<file path="src/rtl/sumador_multiciclo_ctrl_if.sv">
// Handshake and data bundle between the ALU issue logic (master) and the
// multi-cycle add/subtract sequencer (slave).
// Optional macro: SUMADOR_OVERFLOW_EN adds the Overflow signal to the bundle.
interface sumador_multiciclo_ctrl_if #(
  parameter int WIDTH = 32
) ();
  logic             in_valid;
  logic             in_ready;
  logic [WIDTH-1:0] Operando1;
  logic [WIDTH-1:0] Operando2;
  logic             CarryIn;
  logic             Resta;
  logic             out_valid;
  logic             out_ready;
  logic [WIDTH-1:0] Resultado;
  logic             CarryOut;
`ifdef SUMADOR_OVERFLOW_EN
  logic             Overflow;

  modport master (
    output in_valid, Operando1, Operando2, CarryIn, Resta, out_ready,
    input  in_ready, out_valid, Resultado, CarryOut, Overflow
  );
  modport slave (
    input  in_valid, Operando1, Operando2, CarryIn, Resta, out_ready,
    output in_ready, out_valid, Resultado, CarryOut, Overflow
  );
`else
  modport master (
    output in_valid, Operando1, Operando2, CarryIn, Resta, out_ready,
    input  in_ready, out_valid, Resultado, CarryOut
  );
  modport slave (
    input  in_valid, Operando1, Operando2, CarryIn, Resta, out_ready,
    output in_ready, out_valid, Resultado, CarryOut
  );
`endif
endinterface

</file>
<file path="src/rtl/sumador_multiciclo_ctrl.sv">
// Multi-cycle WIDTH-bit add/subtract sequencer. One SLICE-bit carry
// lookahead adder is reused over NS = WIDTH/SLICE cycles, least significant
// slice first, with the inter-slice carry held in a register.
// Optional macro: SUMADOR_OVERFLOW_EN enables the signed Overflow output.

// SLICE-bit carry lookahead adder: every carry is a flat sum of products of
// generate/propagate terms, so no carry ripples through earlier bits.
module CarryLookAheadSumador #(
  parameter int N = 8
) (
  input  logic [N-1:0] a_i,
  input  logic [N-1:0] b_i,
  input  logic         c_i,
  output logic [N-1:0] s_o,
  output logic         c_o
);
  logic [N-1:0] gen;
  logic [N-1:0] prop;
  logic [N:0]   carry;

  assign gen  = a_i & b_i;
  assign prop = a_i ^ b_i;

  // Carry into bit k: cin propagated through bits 0..k-1, OR any bit j<k
  // that generates and is propagated through bits j+1..k-1.
  function automatic logic carry_into(input logic [N-1:0] gv,
                                      input logic [N-1:0] pv,
                                      input logic         cin,
                                      input int           k);
    logic acc;
    logic run;
    run = cin;
    for (int m = 0; m < k; m++) run = run & pv[m];
    acc = run;
    for (int j = 0; j < k; j++) begin
      run = gv[j];
      for (int m = j + 1; m < k; m++) run = run & pv[m];
      acc = acc | run;
    end
    return acc;
  endfunction

  for (genvar gi = 0; gi <= N; gi++) begin : g_carry
    assign carry[gi] = carry_into(gen, prop, c_i, gi);
  end

  assign s_o = prop ^ carry[N-1:0];
  assign c_o = carry[N];
endmodule

module sumador_multiciclo_ctrl #(
  parameter int WIDTH = 32,
  parameter int SLICE = 8
) (
  input logic                      clk,
  input logic                      rst_n,
  sumador_multiciclo_ctrl_if.slave bus
);
  localparam int NS   = (SLICE >= 1) ? (WIDTH / SLICE) : 1;
  localparam int IDXW = (NS > 1) ? $clog2(NS) : 1;
  localparam logic [IDXW-1:0] LAST_IDX = IDXW'(NS - 1);

  if ((SLICE < 1) || ((WIDTH % ((SLICE < 1) ? 1 : SLICE)) != 0)) begin : g_bad_cfg
    $error("sumador_multiciclo_ctrl: WIDTH must be a positive multiple of SLICE");
  end

  typedef enum logic [1:0] {
    ST_IDLE,
    ST_BUSY,
    ST_DONE
  } state_t;

  state_t           state_q;
  logic [IDXW-1:0]  idx_q;
  logic [IDXW-1:0]  idx_d;
  logic [WIDTH-1:0] a_q;
  logic [WIDTH-1:0] b_q;
  logic             carry_q;
  logic             carry_d;
  logic [SLICE-1:0] res_slice_q [NS];
  logic             in_ready_q;
  logic             out_valid_q;
`ifdef SUMADOR_OVERFLOW_EN
  logic             ovf_q;
`endif

  // Operands viewed as arrays of slices so the active one is a plain index.
  logic [SLICE-1:0] a_slices [NS];
  logic [SLICE-1:0] b_slices [NS];
  logic [SLICE-1:0] slice_a;
  logic [SLICE-1:0] slice_b;
  logic [SLICE-1:0] slice_sum;

  for (genvar gi = 0; gi < NS; gi++) begin : g_slices
    assign a_slices[gi] = a_q[gi*SLICE +: SLICE];
    assign b_slices[gi] = b_q[gi*SLICE +: SLICE];
    assign bus.Resultado[gi*SLICE +: SLICE] = res_slice_q[gi];
  end

  assign slice_a = a_slices[idx_q];
  assign slice_b = b_slices[idx_q];
  assign idx_d   = idx_q + 1'b1;

  CarryLookAheadSumador #(.N(SLICE)) u_slice_adder (
    .a_i (slice_a),
    .b_i (slice_b),
    .c_i (carry_q),
    .s_o (slice_sum),
    .c_o (carry_d)
  );

  // Control FSM: accept in IDLE, one slice per cycle in BUSY, hold in DONE.
  always_ff @(posedge clk or negedge rst_n) begin
    if (!rst_n) begin
      state_q     <= ST_IDLE;
      idx_q       <= '0;
      a_q         <= '0;
      b_q         <= '0;
      carry_q     <= 1'b0;
      in_ready_q  <= 1'b1;
      out_valid_q <= 1'b0;
      for (int i = 0; i < NS; i++) res_slice_q[i] <= '0;
`ifdef SUMADOR_OVERFLOW_EN
      ovf_q       <= 1'b0;
`endif
    end else begin
      case (state_q)
        ST_IDLE: begin
          if (bus.in_valid) begin
            // Subtraction is A + ~B + 1; the caller's CarryIn is ignored then.
            a_q        <= bus.Operando1;
            b_q        <= bus.Operando2 ^ {WIDTH{bus.Resta}};
            carry_q    <= bus.Resta ? 1'b1 : bus.CarryIn;
            idx_q      <= '0;
            in_ready_q <= 1'b0;
            state_q    <= ST_BUSY;
          end
        end
        ST_BUSY: begin
          res_slice_q[idx_q] <= slice_sum;
          carry_q            <= carry_d;
          if (idx_q == LAST_IDX) begin
            out_valid_q <= 1'b1;
            state_q     <= ST_DONE;
`ifdef SUMADOR_OVERFLOW_EN
            // The last slice produces the result MSB, so overflow is known now.
            ovf_q <= (a_q[WIDTH-1] == b_q[WIDTH-1]) &&
                     (slice_sum[SLICE-1] != a_q[WIDTH-1]);
`endif
          end else begin
            idx_q <= idx_d;
          end
        end
        ST_DONE: begin
          // No bypass: in_ready only rises the cycle after the output handshake.
          if (bus.out_ready) begin
            out_valid_q <= 1'b0;
            in_ready_q  <= 1'b1;
            state_q     <= ST_IDLE;
          end
        end
        default: begin
          state_q     <= ST_IDLE;
          in_ready_q  <= 1'b1;
          out_valid_q <= 1'b0;
        end
      endcase
    end
  end

  assign bus.in_ready  = in_ready_q;
  assign bus.out_valid = out_valid_q;
  assign bus.CarryOut  = carry_q;
`ifdef SUMADOR_OVERFLOW_EN
  assign bus.Overflow  = ovf_q;
`endif
endmodule

</file>
<file path="src/flat_wrapper.sv">
// flat-port wrapper written by rule: the top's interface ports become plain ports
module sumador_multiciclo_ctrl_flat 
#(
  parameter int WIDTH = 32,
  parameter int SLICE = 8
)
  (clk, rst_n, bus_in_valid, bus_Operando1, bus_Operando2, bus_CarryIn, bus_Resta, bus_out_ready, bus_in_ready, bus_out_valid, bus_Resultado, bus_CarryOut);
  sumador_multiciclo_ctrl_if #(.WIDTH(WIDTH)) bus_i ();
  input logic clk;
  input logic rst_n;
  input wire logic [$bits(bus_i.in_valid)-1:0] bus_in_valid;
  input wire logic [$bits(bus_i.Operando1)-1:0] bus_Operando1;
  input wire logic [$bits(bus_i.Operando2)-1:0] bus_Operando2;
  input wire logic [$bits(bus_i.CarryIn)-1:0] bus_CarryIn;
  input wire logic [$bits(bus_i.Resta)-1:0] bus_Resta;
  input wire logic [$bits(bus_i.out_ready)-1:0] bus_out_ready;
  output wire logic [$bits(bus_i.in_ready)-1:0] bus_in_ready;
  output wire logic [$bits(bus_i.out_valid)-1:0] bus_out_valid;
  output wire logic [$bits(bus_i.Resultado)-1:0] bus_Resultado;
  output wire logic [$bits(bus_i.CarryOut)-1:0] bus_CarryOut;
  assign bus_i.in_valid = bus_in_valid;
  assign bus_i.Operando1 = bus_Operando1;
  assign bus_i.Operando2 = bus_Operando2;
  assign bus_i.CarryIn = bus_CarryIn;
  assign bus_i.Resta = bus_Resta;
  assign bus_i.out_ready = bus_out_ready;
  assign bus_in_ready = bus_i.in_ready;
  assign bus_out_valid = bus_i.out_valid;
  assign bus_Resultado = bus_i.Resultado;
  assign bus_CarryOut = bus_i.CarryOut;
  sumador_multiciclo_ctrl #(.WIDTH(WIDTH), .SLICE(SLICE)) u_core (.clk(clk), .rst_n(rst_n), .bus(bus_i));
endmodule
</file>
<file path="config.mk">
export PLATFORM = asap7
export DESIGN_NAME = sumador_multiciclo_ctrl_flat
export DESIGN_NICKNAME = d
export VERILOG_FILES = /design/src/rtl/sumador_multiciclo_ctrl_if.sv /design/src/rtl/sumador_multiciclo_ctrl.sv /design/src/flat_wrapper.sv
export SDC_FILE = /design/constraint.sdc
export NUM_CORES = 1
export LEC_CHECK = 0
export BUFFER_PORTS_ARGS = -buffer_cell BUFx2_ASAP7_75t_R
export CORE_MARGIN = 0.75
export CORE_UTILIZATION = 57
export CORNER = BC
export CTS_CLUSTER_DIAMETER = 20
export DETAILED_ROUTE_END_ITERATION = 8
export GPL_TIMING_DRIVEN = 0
export PLACE_DENSITY = 0.82
export SYNTH_ARGS = -nofsm -noshare
export SYNTH_HDL_FRONTEND = slang
export SYNTH_SLANG_ARGS = --single-unit
</file>
<file path="constraint.sdc">
# times in ps, capacitances in fF
create_clock -name clk -period 581 [get_ports clk]
set_input_delay 29.05 -clock clk [delete_from_list [all_inputs] [get_ports clk]]
set_output_delay 29.05 -clock clk [all_outputs]
set_load 2 [all_outputs]
</file>
# Word-level counts from Yosys, hierarchy flattened
# Index checks and enable logic that the tools add are counted.
# totals
register_bits	103
output_inout_bits	35
# op_classes
add_sub_neg	1
magnitude_cmp	2
eq_ne	7
mux	25
bitwise	79
reduce_logical	9
# ops
operator	n
8-bit two-way mux	5
1-bit bitwise AND	36
1-bit OR	36
8-bit binary-select mux with 2-bit select	2
32-bit bitwise mux	1
32-bit bitwise XOR	1
8-bit demux with 2-bit select	1
8-bit bitwise XOR	2
3-bit AND reduction	4
2-bit two-way mux	5
8-bit bitwise AND	1
1-bit two-way mux	6
2-bit != test (second input constant)	3
1-bit case mux with 3 select lines	2
2-bit case mux with 3 select lines	1
2-bit == test (second input constant)	2
2-bit case mux with 2 select lines	1
2-bit AND reduction	2
3-bit greater-or-equal comparator (second input constant)	1
3-bit by 1-bit < comparator with 1-bit output (second input constant)	1
2-bit NOT with 3-bit output	1
2-bit by 1-bit adder with 2-bit output (second input constant)	1
2-bit by 1-bit == test with 1-bit output (second input constant)	1
2-bit zero test	1
5 further kinds	6

# Longest topological paths before layout
# Gate-level depths: netlist of run 1.
# logic_depth
ltp_word	22
mapped_depth	20

# By module
# Synthesis of run 1 repeated with hierarchy kept, for this count alone.
# hier_totals
hier_cells	574
hier_area_um2	82.960
# modules_own_cells
module	n_inst	cells_per_inst	area_per_inst_um2	seq_area_each_um2
sumador_multiciclo_ctrl	1	550	80.161	39.045
CarryLookAheadSumador	1	24	2.799	0.000

# Worst setup path before layout of run 1
# No wires, ideal clock.
# synth_path
path_kind	register -> register
from	register u_core.idx_q[1]
to	register u_core.res_slice_q (netlist bit u_core.bus.Resultado[23])
t_arrival_ps	445.7
required_time_ps	566.3
setup_slack_ps	120.7
stages_incl_launch_ff	21
n_path_buf	3
synth_period_minus_slack_ps	460.3
path_cell_list	DFFASRHQNx1 -> BUFx6f -> BUFx2 -> BUFx2 -> NAND2x1 -> OA211x2 -> AO21x1 -> FAx1 -> INVx1 -> FAx1 -> INVx1 -> FAx1 -> INVx1 -> FAx1 -> MAJx2 -> OAI21x1 -> FAx1 -> INVx1 -> FAx1 -> NAND2x1 -> OA21x2
# synth_via
elab_chain_cells	21
elab_cells_between_ends	51
classes_between	order compare (2); mux (9); bitwise (39); reduce/logical (1)
# synth_rtl
item	line_no	source
start, declared	sumador_multiciclo_ctrl.sv:74	logic [IDXW-1:0] idx_q;
start signal, assigned	sumador_multiciclo_ctrl.sv:151	idx_q <= idx_d;
2-bit NOT with 3-bit output (not written as such) (*)	sumador_multiciclo_ctrl.sv:100, sumador_multiciclo_ctrl.sv:101, sumador_multiciclo_ctrl.sv:140	
8-bit binary-select mux with 2-bit select (on tied branches)	sumador_multiciclo_ctrl.sv:100, sumador_multiciclo_ctrl.sv:101	
8-bit two-way mux (on tied branches) (2 in a row)	sumador_multiciclo_ctrl.sv:100, sumador_multiciclo_ctrl.sv:101	
8-bit bitwise XOR	sumador_multiciclo_ctrl.sv:22	assign prop = a_i ^ b_i;
1-bit bitwise AND (7 in a row)	sumador_multiciclo_ctrl.sv:33	for (int m = 0; m < k; m++) run = run & pv[m];
1-bit OR (7 in a row)	sumador_multiciclo_ctrl.sv:38	acc = acc | run;
8-bit bitwise XOR	sumador_multiciclo_ctrl.sv:47	assign s_o = prop ^ carry[N-1:0];
32-bit bitwise mux (*)	sumador_multiciclo_ctrl.sv:140	res_slice_q[idx_q] <= slice_sum;
end signal, assigned by index	sumador_multiciclo_ctrl.sv:140	
end, declared	sumador_multiciclo_ctrl.sv:80	logic [SLICE-1:0] res_slice_q [NS];
# Mark *: on every way between the ends. The rest lies on a longest branch, timed or not. The select of a mux whose other input is x is not followed.
# A chain may end at the register's enable or synchronous reset.

# Worst setup path in the final report of run 1
# layout_path
from	register u_core.idx_q[0]
to	register u_core.res_slice_q (netlist bit u_core.bus.Resultado[7])
# The elaborated chain is that of the path after synthesis.

==> reports/results.ini, run 1 <==
[die]
die-height_um = 13.5
placementRows = 44
die_w_um = 13.5
fp.dieArea_um2 = 181
top_level_ports = 105
coreArea_um2 = 142
start_util = 0.574

[sta]
setup_total_negative_slack_ps = 0
finalSetupViolCount = 0
slew_viol_final = 0
final_worst_clock_skew_ps = 3.46
min_period_over_period = 0.929
layout_setup_ws_ps = 41.1
min_period_ps = 540
hold_violations = 0
rsz0062_at_grt = no
timing.slew.headroom = 0.542
max_freq_mhz = 1850
worst_pin_slew_ps = 146

[clock_tree]
clockRootBuffer = BUFx4
clock_sinks = 103
cts_buffers = 9
htree_num_levels = 3
cts.repair_timing.setup_buffer_count = 0
worst_skew_pair.late_latency_ps = 49
cts_buffer_depth = 2
tritoncts_clock_tree = done
worst_setup_hold_path_clk_slew_ps = 21

[placed_design]
dpl.hpwl_um = 1280
finalWeightedCongestion = 0.626
placed_instances = 856
port-buffer-count = 103
placement_cell_area_um2 = 96.6
preCtsSetupSlack_ps = 54.4

[synth]
syn_inst = 561
synth.yosys.seq_area_share = 0.480
synth.distinct_cells = 27
yosys.cell_count.top_type = DFFASRHQNx1
synthFlopType = DFFASRHQNx1
netlist_area_um2 = 81.4
synth.top_cells.by_count = 103 x DFFASRHQNx1, 76 x NAND2x1, 69 x INVx1
number_of_synthesized_register_bits = 103
synth.yosys.warnings = 1
synth_top_area_share = 0.480
netlist_top_cells_area = DFFASRHQNx1 48%, NAND2x1 8.2%, OA21x2 6.9%
async_flop_share = 1.00
yosysTopAreaCell = DFFASRHQNx1
syn-mean-instance-area_um2 = 0.145

[hold_path]
hold_class = in -> reg
hold-path-cell-count = 3
min-delay-start = bus_Operando1[16]
hold_end = u_core.a_q[16]$_DFFE_PN0P_

[worst_setup_path]
cp.arrival_ps = 576
reg2reg_from = u_core.idx_q[0]$_DFFE_PN0P_
cp_slowest_cell = FAx1
reg2reg_slack_ps = 41
worstReg2RegEnd = u_core.bus.Resultado[7]$_DFFE_PN0P_
worstPathRequired_ps = 617
timing.critical_path.cells = INVx1 -> BUFx2 -> BUFx2 -> OA211x2 -> AO21x1 -> FAx1 -> INVx1 -> FAx1 -> INVx1 -> FAx1 -> INVx1 -> FAx1 -> MAJx2 -> OAI21x1 -> FAx1 -> INVx1 -> FAx1 -> NAND2x1 -> OA21x2
critPathCaptureType = flip-flop
start_kind = flip-flop
delay_of_the_slowest_critical_path_stage_ps = 97
crit_top_cell = FAx1
critPathKind = reg -> reg
timing.critical_path.fanout_max = 10
r2r_cells = 19

[power]
clock_power_share = 0.081
switching_share = 0.430
finalPower_w = 0.00183
vdd.ir_drop.worst_uv = 4620
power_frac_seq = 0.302
net-switching-power_w = 0.000789
pwr-share-comb = 0.617
static-leakage-power_nw = 51.0
cell_internal_pwr_w = 0.00104
power_density_nw_per_um2 = 18200

[layout]
final-instance-count-excl-fill = 909
post-route-cell-area_um2 = 101
insertedDiodeCount = 0
layout.nets = 893
post_route_cells_drive_above_1_share = 0.410
area_growth_pct = 24.0

[global_routing]
grt_overflow = 0
grt_pass1_wl_um = 2640
grtUsageTotal = 0.117
grt_pass1_vias = 5610
grt_start_max_net_pins = 41

[route]
dr.first_iter.drc_count = 149
post-route-drc-count = 0
via_per_inst = 6.44
drt-pass1-iter-count = 4
route.final.wire_length_um = 1660
drtAntennaViolNets = 0
detailroute.via_count = 5852
detail_route.wl_per_cell_um = 1.83

[job]
max_cap_viol_count = 0

[outcome]
result_of_the_run = complete, no violations

## layout by cell type, fill, tap and decap left out, drive strengths merged
cell         n
OR3          4
AOI22        1
OR2          8
OAI21        9
BUF        192
DFFASRHQN  103
AO21        64
XOR2        19
FA           7
NOR2        34
AND2        18
AND3         4
TIEHI      103
MAJ          1
INV         73
NOR3         1
OR5          8
NAND2       76
OA211       23
XNOR2       17
OA21        55
AOI21        1
## critical path, delay by kind of cell, from the launching register on
kind	cells	cell delay, ps
adder cells (fa/ha/maj)	7	221
buffers and inverters	7	127
AO/OA/AOI/OAI	4	81
flip-flops	1	64
AND/OR/NAND/NOR	1	28
## power by group through the flow
stage / combinational [W] / clock, W / sequential (W)
finish: 0.00113 / 0.000148 / 0.000555
global route: 0.00117 / 0.000157 / 0.000560
CTS: 0.00113 / 0.000150 / 0.000554
detailed placement: 0.00112 / 0 / 0.000563
global placement: 0.00110 / 0 / 0.000561
floorplan: 0.000931 / 0 / 0.000549
## flip-flops by register name (all words and copies together) (netlist names)
register              flops
u_core.bus.in_ready       1
u_core.idx_q              2
u_core.bus.out_valid      1
u_core.a_q               32
u_core.b_q               32
u_core.state_q            2
u_core.bus.Resultado     32
u_core.bus.CarryOut       1
## per-layer routing
metal,vias to the layer above,track usage,routed length (um)
M5,0,0.0341,51
M7,-,0,0
M2,3149,0.267,567
M6,0,0,0
M3,450,0.242,839
M4,73,0.0276,206
M1,2180,-,-
## kinds of logic (layout without fill, tap and decap cells)
group,after synthesis,after routing,synth area share
buf+inv,107,265,0.0725
flops,103,103,0.480
compound gates,153,153,0.187
fa+ha+maj,8,8,0.0192
simple gates,153,153,0.170
xor+xnor,36,36,0.0713
other cells,1,103,0.000537
## worst max-delay path by stage
stage / from / to
2_1_floorplan: u_core.idx_q[1]$_DFFE_PN0P_ / u_core.bus.Resultado[23]$_DFFE_PN0P_
3_3_place_gp: u_core.idx_q[0]$_DFFE_PN0P_ / u_core.bus.Resultado[15]$_DFFE_PN0P_
3_5_place_dp: u_core.idx_q[0]$_DFFE_PN0P_ / u_core.bus.Resultado[15]$_DFFE_PN0P_
4_1_cts: u_core.idx_q[0]$_DFFE_PN0P_ / u_core.bus.Resultado[15]$_DFFE_PN0P_
5_1_grt: u_core.idx_q[0]$_DFFE_PN0P_ / u_core.bus.Resultado[7]$_DFFE_PN0P_
6_report: u_core.idx_q[0]$_DFFE_PN0P_ / u_core.bus.Resultado[7]$_DFFE_PN0P_
## through the flow
stage	util	hold WS (ps)
6_report	0.712	2.39
5_1_grt	0.712	-0.0108
4_1_cts	0.705	0.869
3_5_place_dp	0.681	39.6
3_3_place_gp	0.677	38.1
2_1_floorplan	-	3.26
## area by class of cell
| cell class | instances | area (um2) |
|---|---|---|
| buffer | 38 | 2.89 |
| clock buffer | 12 | 1.34 |
| clock inverter | 4 | 0.350 |
| fill | 732 | 40.8 |
| inverter | 69 | 3.02 |
| multi-input combinational | 350 | 36.4 |
| sequential | 103 | 39.0 |
| tap | 88 | 2.57 |
| tie | 103 | 4.51 |
| timing repair buffer | 142 | 10.8 |
## repair_timing
item | in CTS | in global routing
resized for setup | 0 | 0
hold buffers | 24 | 13
hold endpoints to repair | 36 | 13
Note: power is estimated with default switching activity, not from simulation.
==> inputs of run 2 (changes only) <==
CORE_UTILIZATION = 45   (was 57)
PLACE_DENSITY = 0.67   (was 0.82)
TNS_END_PERCENT = 5   (was default)
==> run 2 against run 1 <==
Against the previous run: die area rose by 24%; worst setup slack improved by 6.4 ps; clock power rose by 5%; final area rose by 2.1%; non-clock buffer count rose by 19; sequential power fell by 0.7%; critical path depth did not move; critical path type unchanged; largest power group unchanged.
==> reports/results.ini, run 2 (synthesized netlist as in run 1, its figures left out) <==
[layout]
register_area_um2 = 39.0
area_growth_pct = 26.7
post_route_cells_drive_above_1_share = 0.424
mostFrequentLayoutCells = 193 x BUFx2, 103 x DFFASRHQNx1, 103 x TIEHIx1, 76 x NAND2x1, 69 x INVx1
filler_cell_count = 944
multi_input_area_um2 = 36.4
layout.nets = 912
final_common_cell = BUFx2
layout.core_utilization = 0.582
insertedDiodeCount = 0

[sta]
max_freq_mhz = 1870
timing.slew.headroom = 0.548
slew_viol_final = 0
min_period_ps = 533
worst_pin_slew_ps = 145
min_period_over_period = 0.918
rsz0062_at_grt = no
hold_violations = 0
final_worst_clock_skew_ps = 3.29
setup_total_negative_slack_ps = 0
finalSetupViolCount = 0

[route]
drt-pass1-iter-count = 4
m3RoutedLength_um = 839
route.m4.wl_um = 160
via_per_inst = 6.30
wirelength_m2_um = 654
detail_route.wl_per_cell_um = 1.83
drtAntennaViolNets = 0
route.final.wire_length_um = 1720
maxUsedRoutingLayer = M5
post-route-drc-count = 0
detailroute.via_count = 5909
dr.first_iter.drc_count = 153

[job]
max_cap_viol_count = 0

[clock_tree]
cts.repair_timing.setup_buffer_count = 0
cts_buffers = 9
clockRootBuffer = BUFx4
worst_setup_hold_path_clk_slew_ps = 25
cts_buffer_depth = 2
cts_resized = 0
clock_sinks = 103
htree_num_levels = 3
worst_skew_pair.late_latency_ps = 50
tritoncts_clock_tree = done

[placed_design]
port-buffer-count = 103
finalWeightedCongestion = 0.582
dpl.hpwl_um = 1320

[worst_setup_path]
critPathCaptureType = flip-flop
timing.critical_path.fanout_max = 10
cp_slowest_cell = FAx1
crit_top_cell = FAx1
critPathKind = reg -> reg
cp.arrival_ps = 571
worstPathRequired_ps = 619
start_kind = flip-flop
timing.critical_path.cells = INVx1 -> BUFx2 -> BUFx2 -> OA211x2 -> AO21x1 -> FAx1 -> INVx1 -> FAx1 -> INVx1 -> FAx1 -> INVx1 -> FAx1 -> MAJx2 -> OAI21x1 -> FAx1 -> INVx1 -> FAx1 -> NAND2x1 -> OA21x2
delay_of_the_slowest_critical_path_stage_ps = 94

[power]
finalPower_w = 0.00184
power_density_nw_per_um2 = 17900
vdd.ir_drop.worst_uv = 4710
static-leakage-power_nw = 51.9

[die]
top_level_ports = 105
fp.dieArea_um2 = 223
placementRows = 49
coreArea_um2 = 177
die_w_um = 14.9
die-height_um = 14.9
start_util = 0.459

[global_routing]
grt_start_max_net_pins = 41
grt_overflow = 0
grt_pass1_vias = 5634
grt_pass1_wl_um = 2770
grtUsageTotal = 0.0976

[hold_path]
hold_class = in -> async

[outcome]
result_of_the_run = complete, no violations

-- run 2: final timing paths --
path,start,endpoint,slack (ps),cells past startpoint
min in group clk,bus_out_ready,u_core.state_q[1]$_DFFE_PN0P_,4,4
worst max-delay path,u_core.idx_q[0]$_DFFE_PN0P_,u_core.bus.Resultado[23]$_DFFE_PN0P_,48,19
worst min register to register,u_core.bus.Resultado[4]$_DFFE_PN0P_,u_core.bus.Resultado[4]$_DFFE_PN0P_,39,1
max in group asynchronous,rst_n,u_core.bus.in_ready$_DFFE_PN1P_,498,3
worst min-delay path,rst_n,u_core.bus.Resultado[19]$_DFFE_PN0P_,0.4,2
worst max register to register,u_core.idx_q[0]$_DFFE_PN0P_,u_core.bus.Resultado[23]$_DFFE_PN0P_,48,19
-- run 2: per-layer routing --
| layer | up-vias | global-route usage |
|---|---|---|
| M4 | 64 | 0.0226 |
| M1 | 2218 | - |
| M3 | 378 | 0.197 |
| M7 | - | 0 |
| M2 | 3249 | 0.226 |
| M6 | 0 | 0 |
| M5 | 0 | 0.0327 |
-- run 2: where the power goes --
group | internal (W) | switching, W | leakage, nW | total, W
Sequential | 0.000473 | 0.0000786 | 12.3 | 0.000551
Combinational | 0.000515 | 0.000622 | 38.2 | 0.00114
Clock | 0.0000575 | 0.0000989 | 1.39 | 0.000156
-- run 2: worst max-delay path, delay by kind of cell (launching register included) --
family	cells	cell delay, ps
and+or+nand+nor	1	29
adders and majority gates	7	217
AOI/OAI and AO/OA	4	81
buffers and inverters	7	125
DFF	1	62
-- run 2: layout make-up --
class	count	share of cell area
Inverter	69	0.0293
Tie cell	103	0.0437
Clock buffer	10	0.0112
Multi-Input combinational cell	350	0.353
Sequential cell	103	0.379
Timing Repair Buffer	161	0.119
Clock inverter	6	0.00990
Tap cell	98	0.0277
Buffer	38	0.0280
-- run 2: repair_timing --
action                                 4_1_cts  5_1_grt
setup endpoints to repair                    0        0
hold buffers                                54        2
endpoints found under the hold margin       56        2
-- run 2: per-stage QoR --
| stage | instance area (um2) | hold WS, ps | setup slack (ps) | instances |
|---|---|---|---|---|
| floorplan | 85.9 | 3.26 | 121 | 663 |
| global placement | 96.2 | 38.2 | 59.1 | 864 |
| detailed placement | 96.9 | 39.3 | 56.9 | 866 |
| CTS | 103 | 0.0800 | 51.7 | 936 |
| global route | 103 | 0.889 | 28.6 | 938 |
| finish | 103 | 0.392 | 47.5 | 938 |
==> inputs of run 3 (changes only) <==
CORE_ASPECT_RATIO = 0.9   (was default)
==> run 3 against run 2 <==
Against the previous run: sequential share of layout area is 0.33 points higher; power is 0.95% lower; combinational power hardly changed; critical path depth stayed put; utilization is 1.3 points lower; hold slack better by 0.78 ps; global-route usage is 0.10 points lower; routed wire length is 0.99% higher; clock power is 8% lower; first-iteration DRC count is 7.8% lower; final area is 0.86% lower; highest routed layer unchanged.
==> reports/results.ini, run 3 (synthesized netlist as in run 1, its figures left out) <==
[worst_setup_path]
start_kind = flip-flop
critPathCaptureType = flip-flop
worstPathBufferInverterCount = 7
timing.critical_path.fanout_max = 10
timing.critical_path.cells = INVx1 -> BUFx2 -> BUFx2 -> OA211x2 -> AO21x1 -> FAx1 -> INVx1 -> FAx1 -> INVx1 -> FAx1 -> INVx1 -> FAx1 -> MAJx2 -> OAI21x1 -> FAx1 -> INVx1 -> FAx1 -> NAND2x1 -> OA21x2
crit_top_cell = FAx1
cp_slowest_cell = FAx1
timing.critical_path.max_delay_family = adder cells
critPathKind = reg -> reg
worstPathRequired_ps = 618
delay_of_the_slowest_critical_path_stage_ps = 96
cp.arrival_ps = 578

[sta]
slew_viol_final = 0
setup_total_negative_slack_ps = 0
min_period_ps = 541
worst_pin_slew_ps = 149
rsz0062_at_grt = no
final_worst_clock_skew_ps = 4.57
timing.slew.headroom = 0.534
max_freq_mhz = 1850
layout_setup_ws_ps = 39.9
finalSetupViolCount = 0
hold_violations = 0
min_period_over_period = 0.931

[placed_design]
port-buffer-count = 103
finalWeightedCongestion = 0.584
dpl.hpwl_um = 1320
preCtsSetupSlack_ps = 48.2
placed_instances = 862

[power]
net-switching-power_w = 0.000786
static-leakage-power_nw = 51.6
finalPower_w = 0.00183
switching_share = 0.430
cell_internal_pwr_w = 0.00104
power_density_nw_per_um2 = 17900
clock_power_share = 0.079
power_frac_seq = 0.302
vdd.ir_drop.worst_uv = 5200
pwr-share-comb = 0.619

[clock_tree]
clock_sinks = 103
worst_skew_pair.late_latency_ps = 51
cts_buffer_depth = 2
htree_num_levels = 3
clockRootBuffer = BUFx4
worst_setup_hold_path_clk_slew_ps = 23
cts_buffers = 9
tritoncts_clock_tree = done

[layout]
layout.nets = 910
mostFrequentLayoutCells = 191 x BUFx2, 103 x DFFASRHQNx1, 103 x TIEHIx1, 76 x NAND2x1, 69 x INVx1
area_growth_pct = 25.6
final_common_cell = BUFx2
final-instance-count-excl-fill = 931
post_route_cells_drive_above_1_share = 0.422
insertedDiodeCount = 0

[job]
max_cap_viol_count = 0

[global_routing]
grtUsageTotal = 0.0965
grt_start_max_net_pins = 43
grt_overflow = 0
grt_pass1_wl_um = 2740
grt_pass1_vias = 5618

[route]
dr.first_iter.drc_count = 141
route.m4.wl_um = 170
route.final.wire_length_um = 1740
drt-pass1-iter-count = 2
drtAntennaViolNets = 0
detailroute.via_count = 5872
wirelength_m2_um = 661
m3RoutedLength_um = 861
post-route-drc-count = 0
detail_route.wl_per_cell_um = 1.87
via_per_inst = 6.31

[die]
top_level_ports = 105
start_util = 0.453
die-height_um = 14.3
fp.dieArea_um2 = 224
die_w_um = 15.7
coreArea_um2 = 180
placementRows = 47

[hold_path]
hold_class = in -> async

[outcome]
result_of_the_run = complete, no violations

## run 3: changes by cell type in the layout (fill, tap and decap cells not counted)
cell,change
BUFx2,-2
CKINVDCx5p33,-2
INVx5,-2
INVx3,+3
## run 3: power groups by stage
stage                     combinational (W)  clock [W]  sequential, W
after floorplan                    0.000931          0       0.000549
after global placement              0.00111          0       0.000562
after detailed placement            0.00112          0       0.000561
after CTS                           0.00113   0.000145       0.000552
after global routing                0.00118   0.000153       0.000558
final                               0.00113   0.000144       0.000552
## run 3: per-stage QoR
| step | util | area [um2] | hold WS, ps |
|---|---|---|---|
| global route | 0.569 | 102 | 0.0602 |
| finish | 0.569 | 102 | 1.17 |
| global placement | 0.535 | 96.1 | 38.2 |
| detailed placement | 0.539 | 96.8 | 39.1 |
| floorplan | - | 85.9 | 3.26 |
| CTS | 0.563 | 101 | 0.0442 |
## run 3: path summary, 6_finish.rpt
check                                                             to                                 from  slack [ps]  depth (start not counted)
worst min register to register   u_core.bus.Resultado[4]$_DFFE_PN0P_  u_core.bus.Resultado[4]$_DFFE_PN0P_          40                          1
min in group clk                           u_core.a_q[1]$_DFFE_PN0P_                     bus_Operando1[1]           2                          3
worst min-delay path                   u_core.state_q[1]$_DFFE_PN0P_                                rst_n           1                          2
worst max register to register  u_core.bus.Resultado[23]$_DFFE_PN0P_          u_core.idx_q[0]$_DFFE_PN0P_          40                         19
max in group asynchronous                  u_core.a_q[0]$_DFFE_PN0P_                                rst_n         514                          3
worst max-delay path            u_core.bus.Resultado[23]$_DFFE_PN0P_          u_core.idx_q[0]$_DFFE_PN0P_          40                         19
## run 3: final cells by class
class	instances	area (um2)
multi-input cells	350	36.4
repair buffers	159	12.1
flip-flops and latches	103	39.0
clock inverters	5	0.394
well taps	94	2.74
inverters	69	3.02
tie cells	103	4.51
plain buffers	38	2.89
fillers	963	77.3
clock buffers	10	1.15
## run 3: per-layer routing
metal  global-route usage  share of wire  up-vias
M7                      0              0        -
M6                      0              0        0
M5                 0.0196          0.024        0
M4                 0.0302          0.098       61
M3                  0.192           0.50      376
M2                  0.231           0.38     3221
M1                      -              -     2214
## run 3: timing repair
item | CTS | global route
endpoints found under the setup margin | 0 | 0
hold endpoints to repair | 47 | 15
setup buffers | 0 | 0
gates resized for setup | 0 | 0
hold buffers | 39 | 15
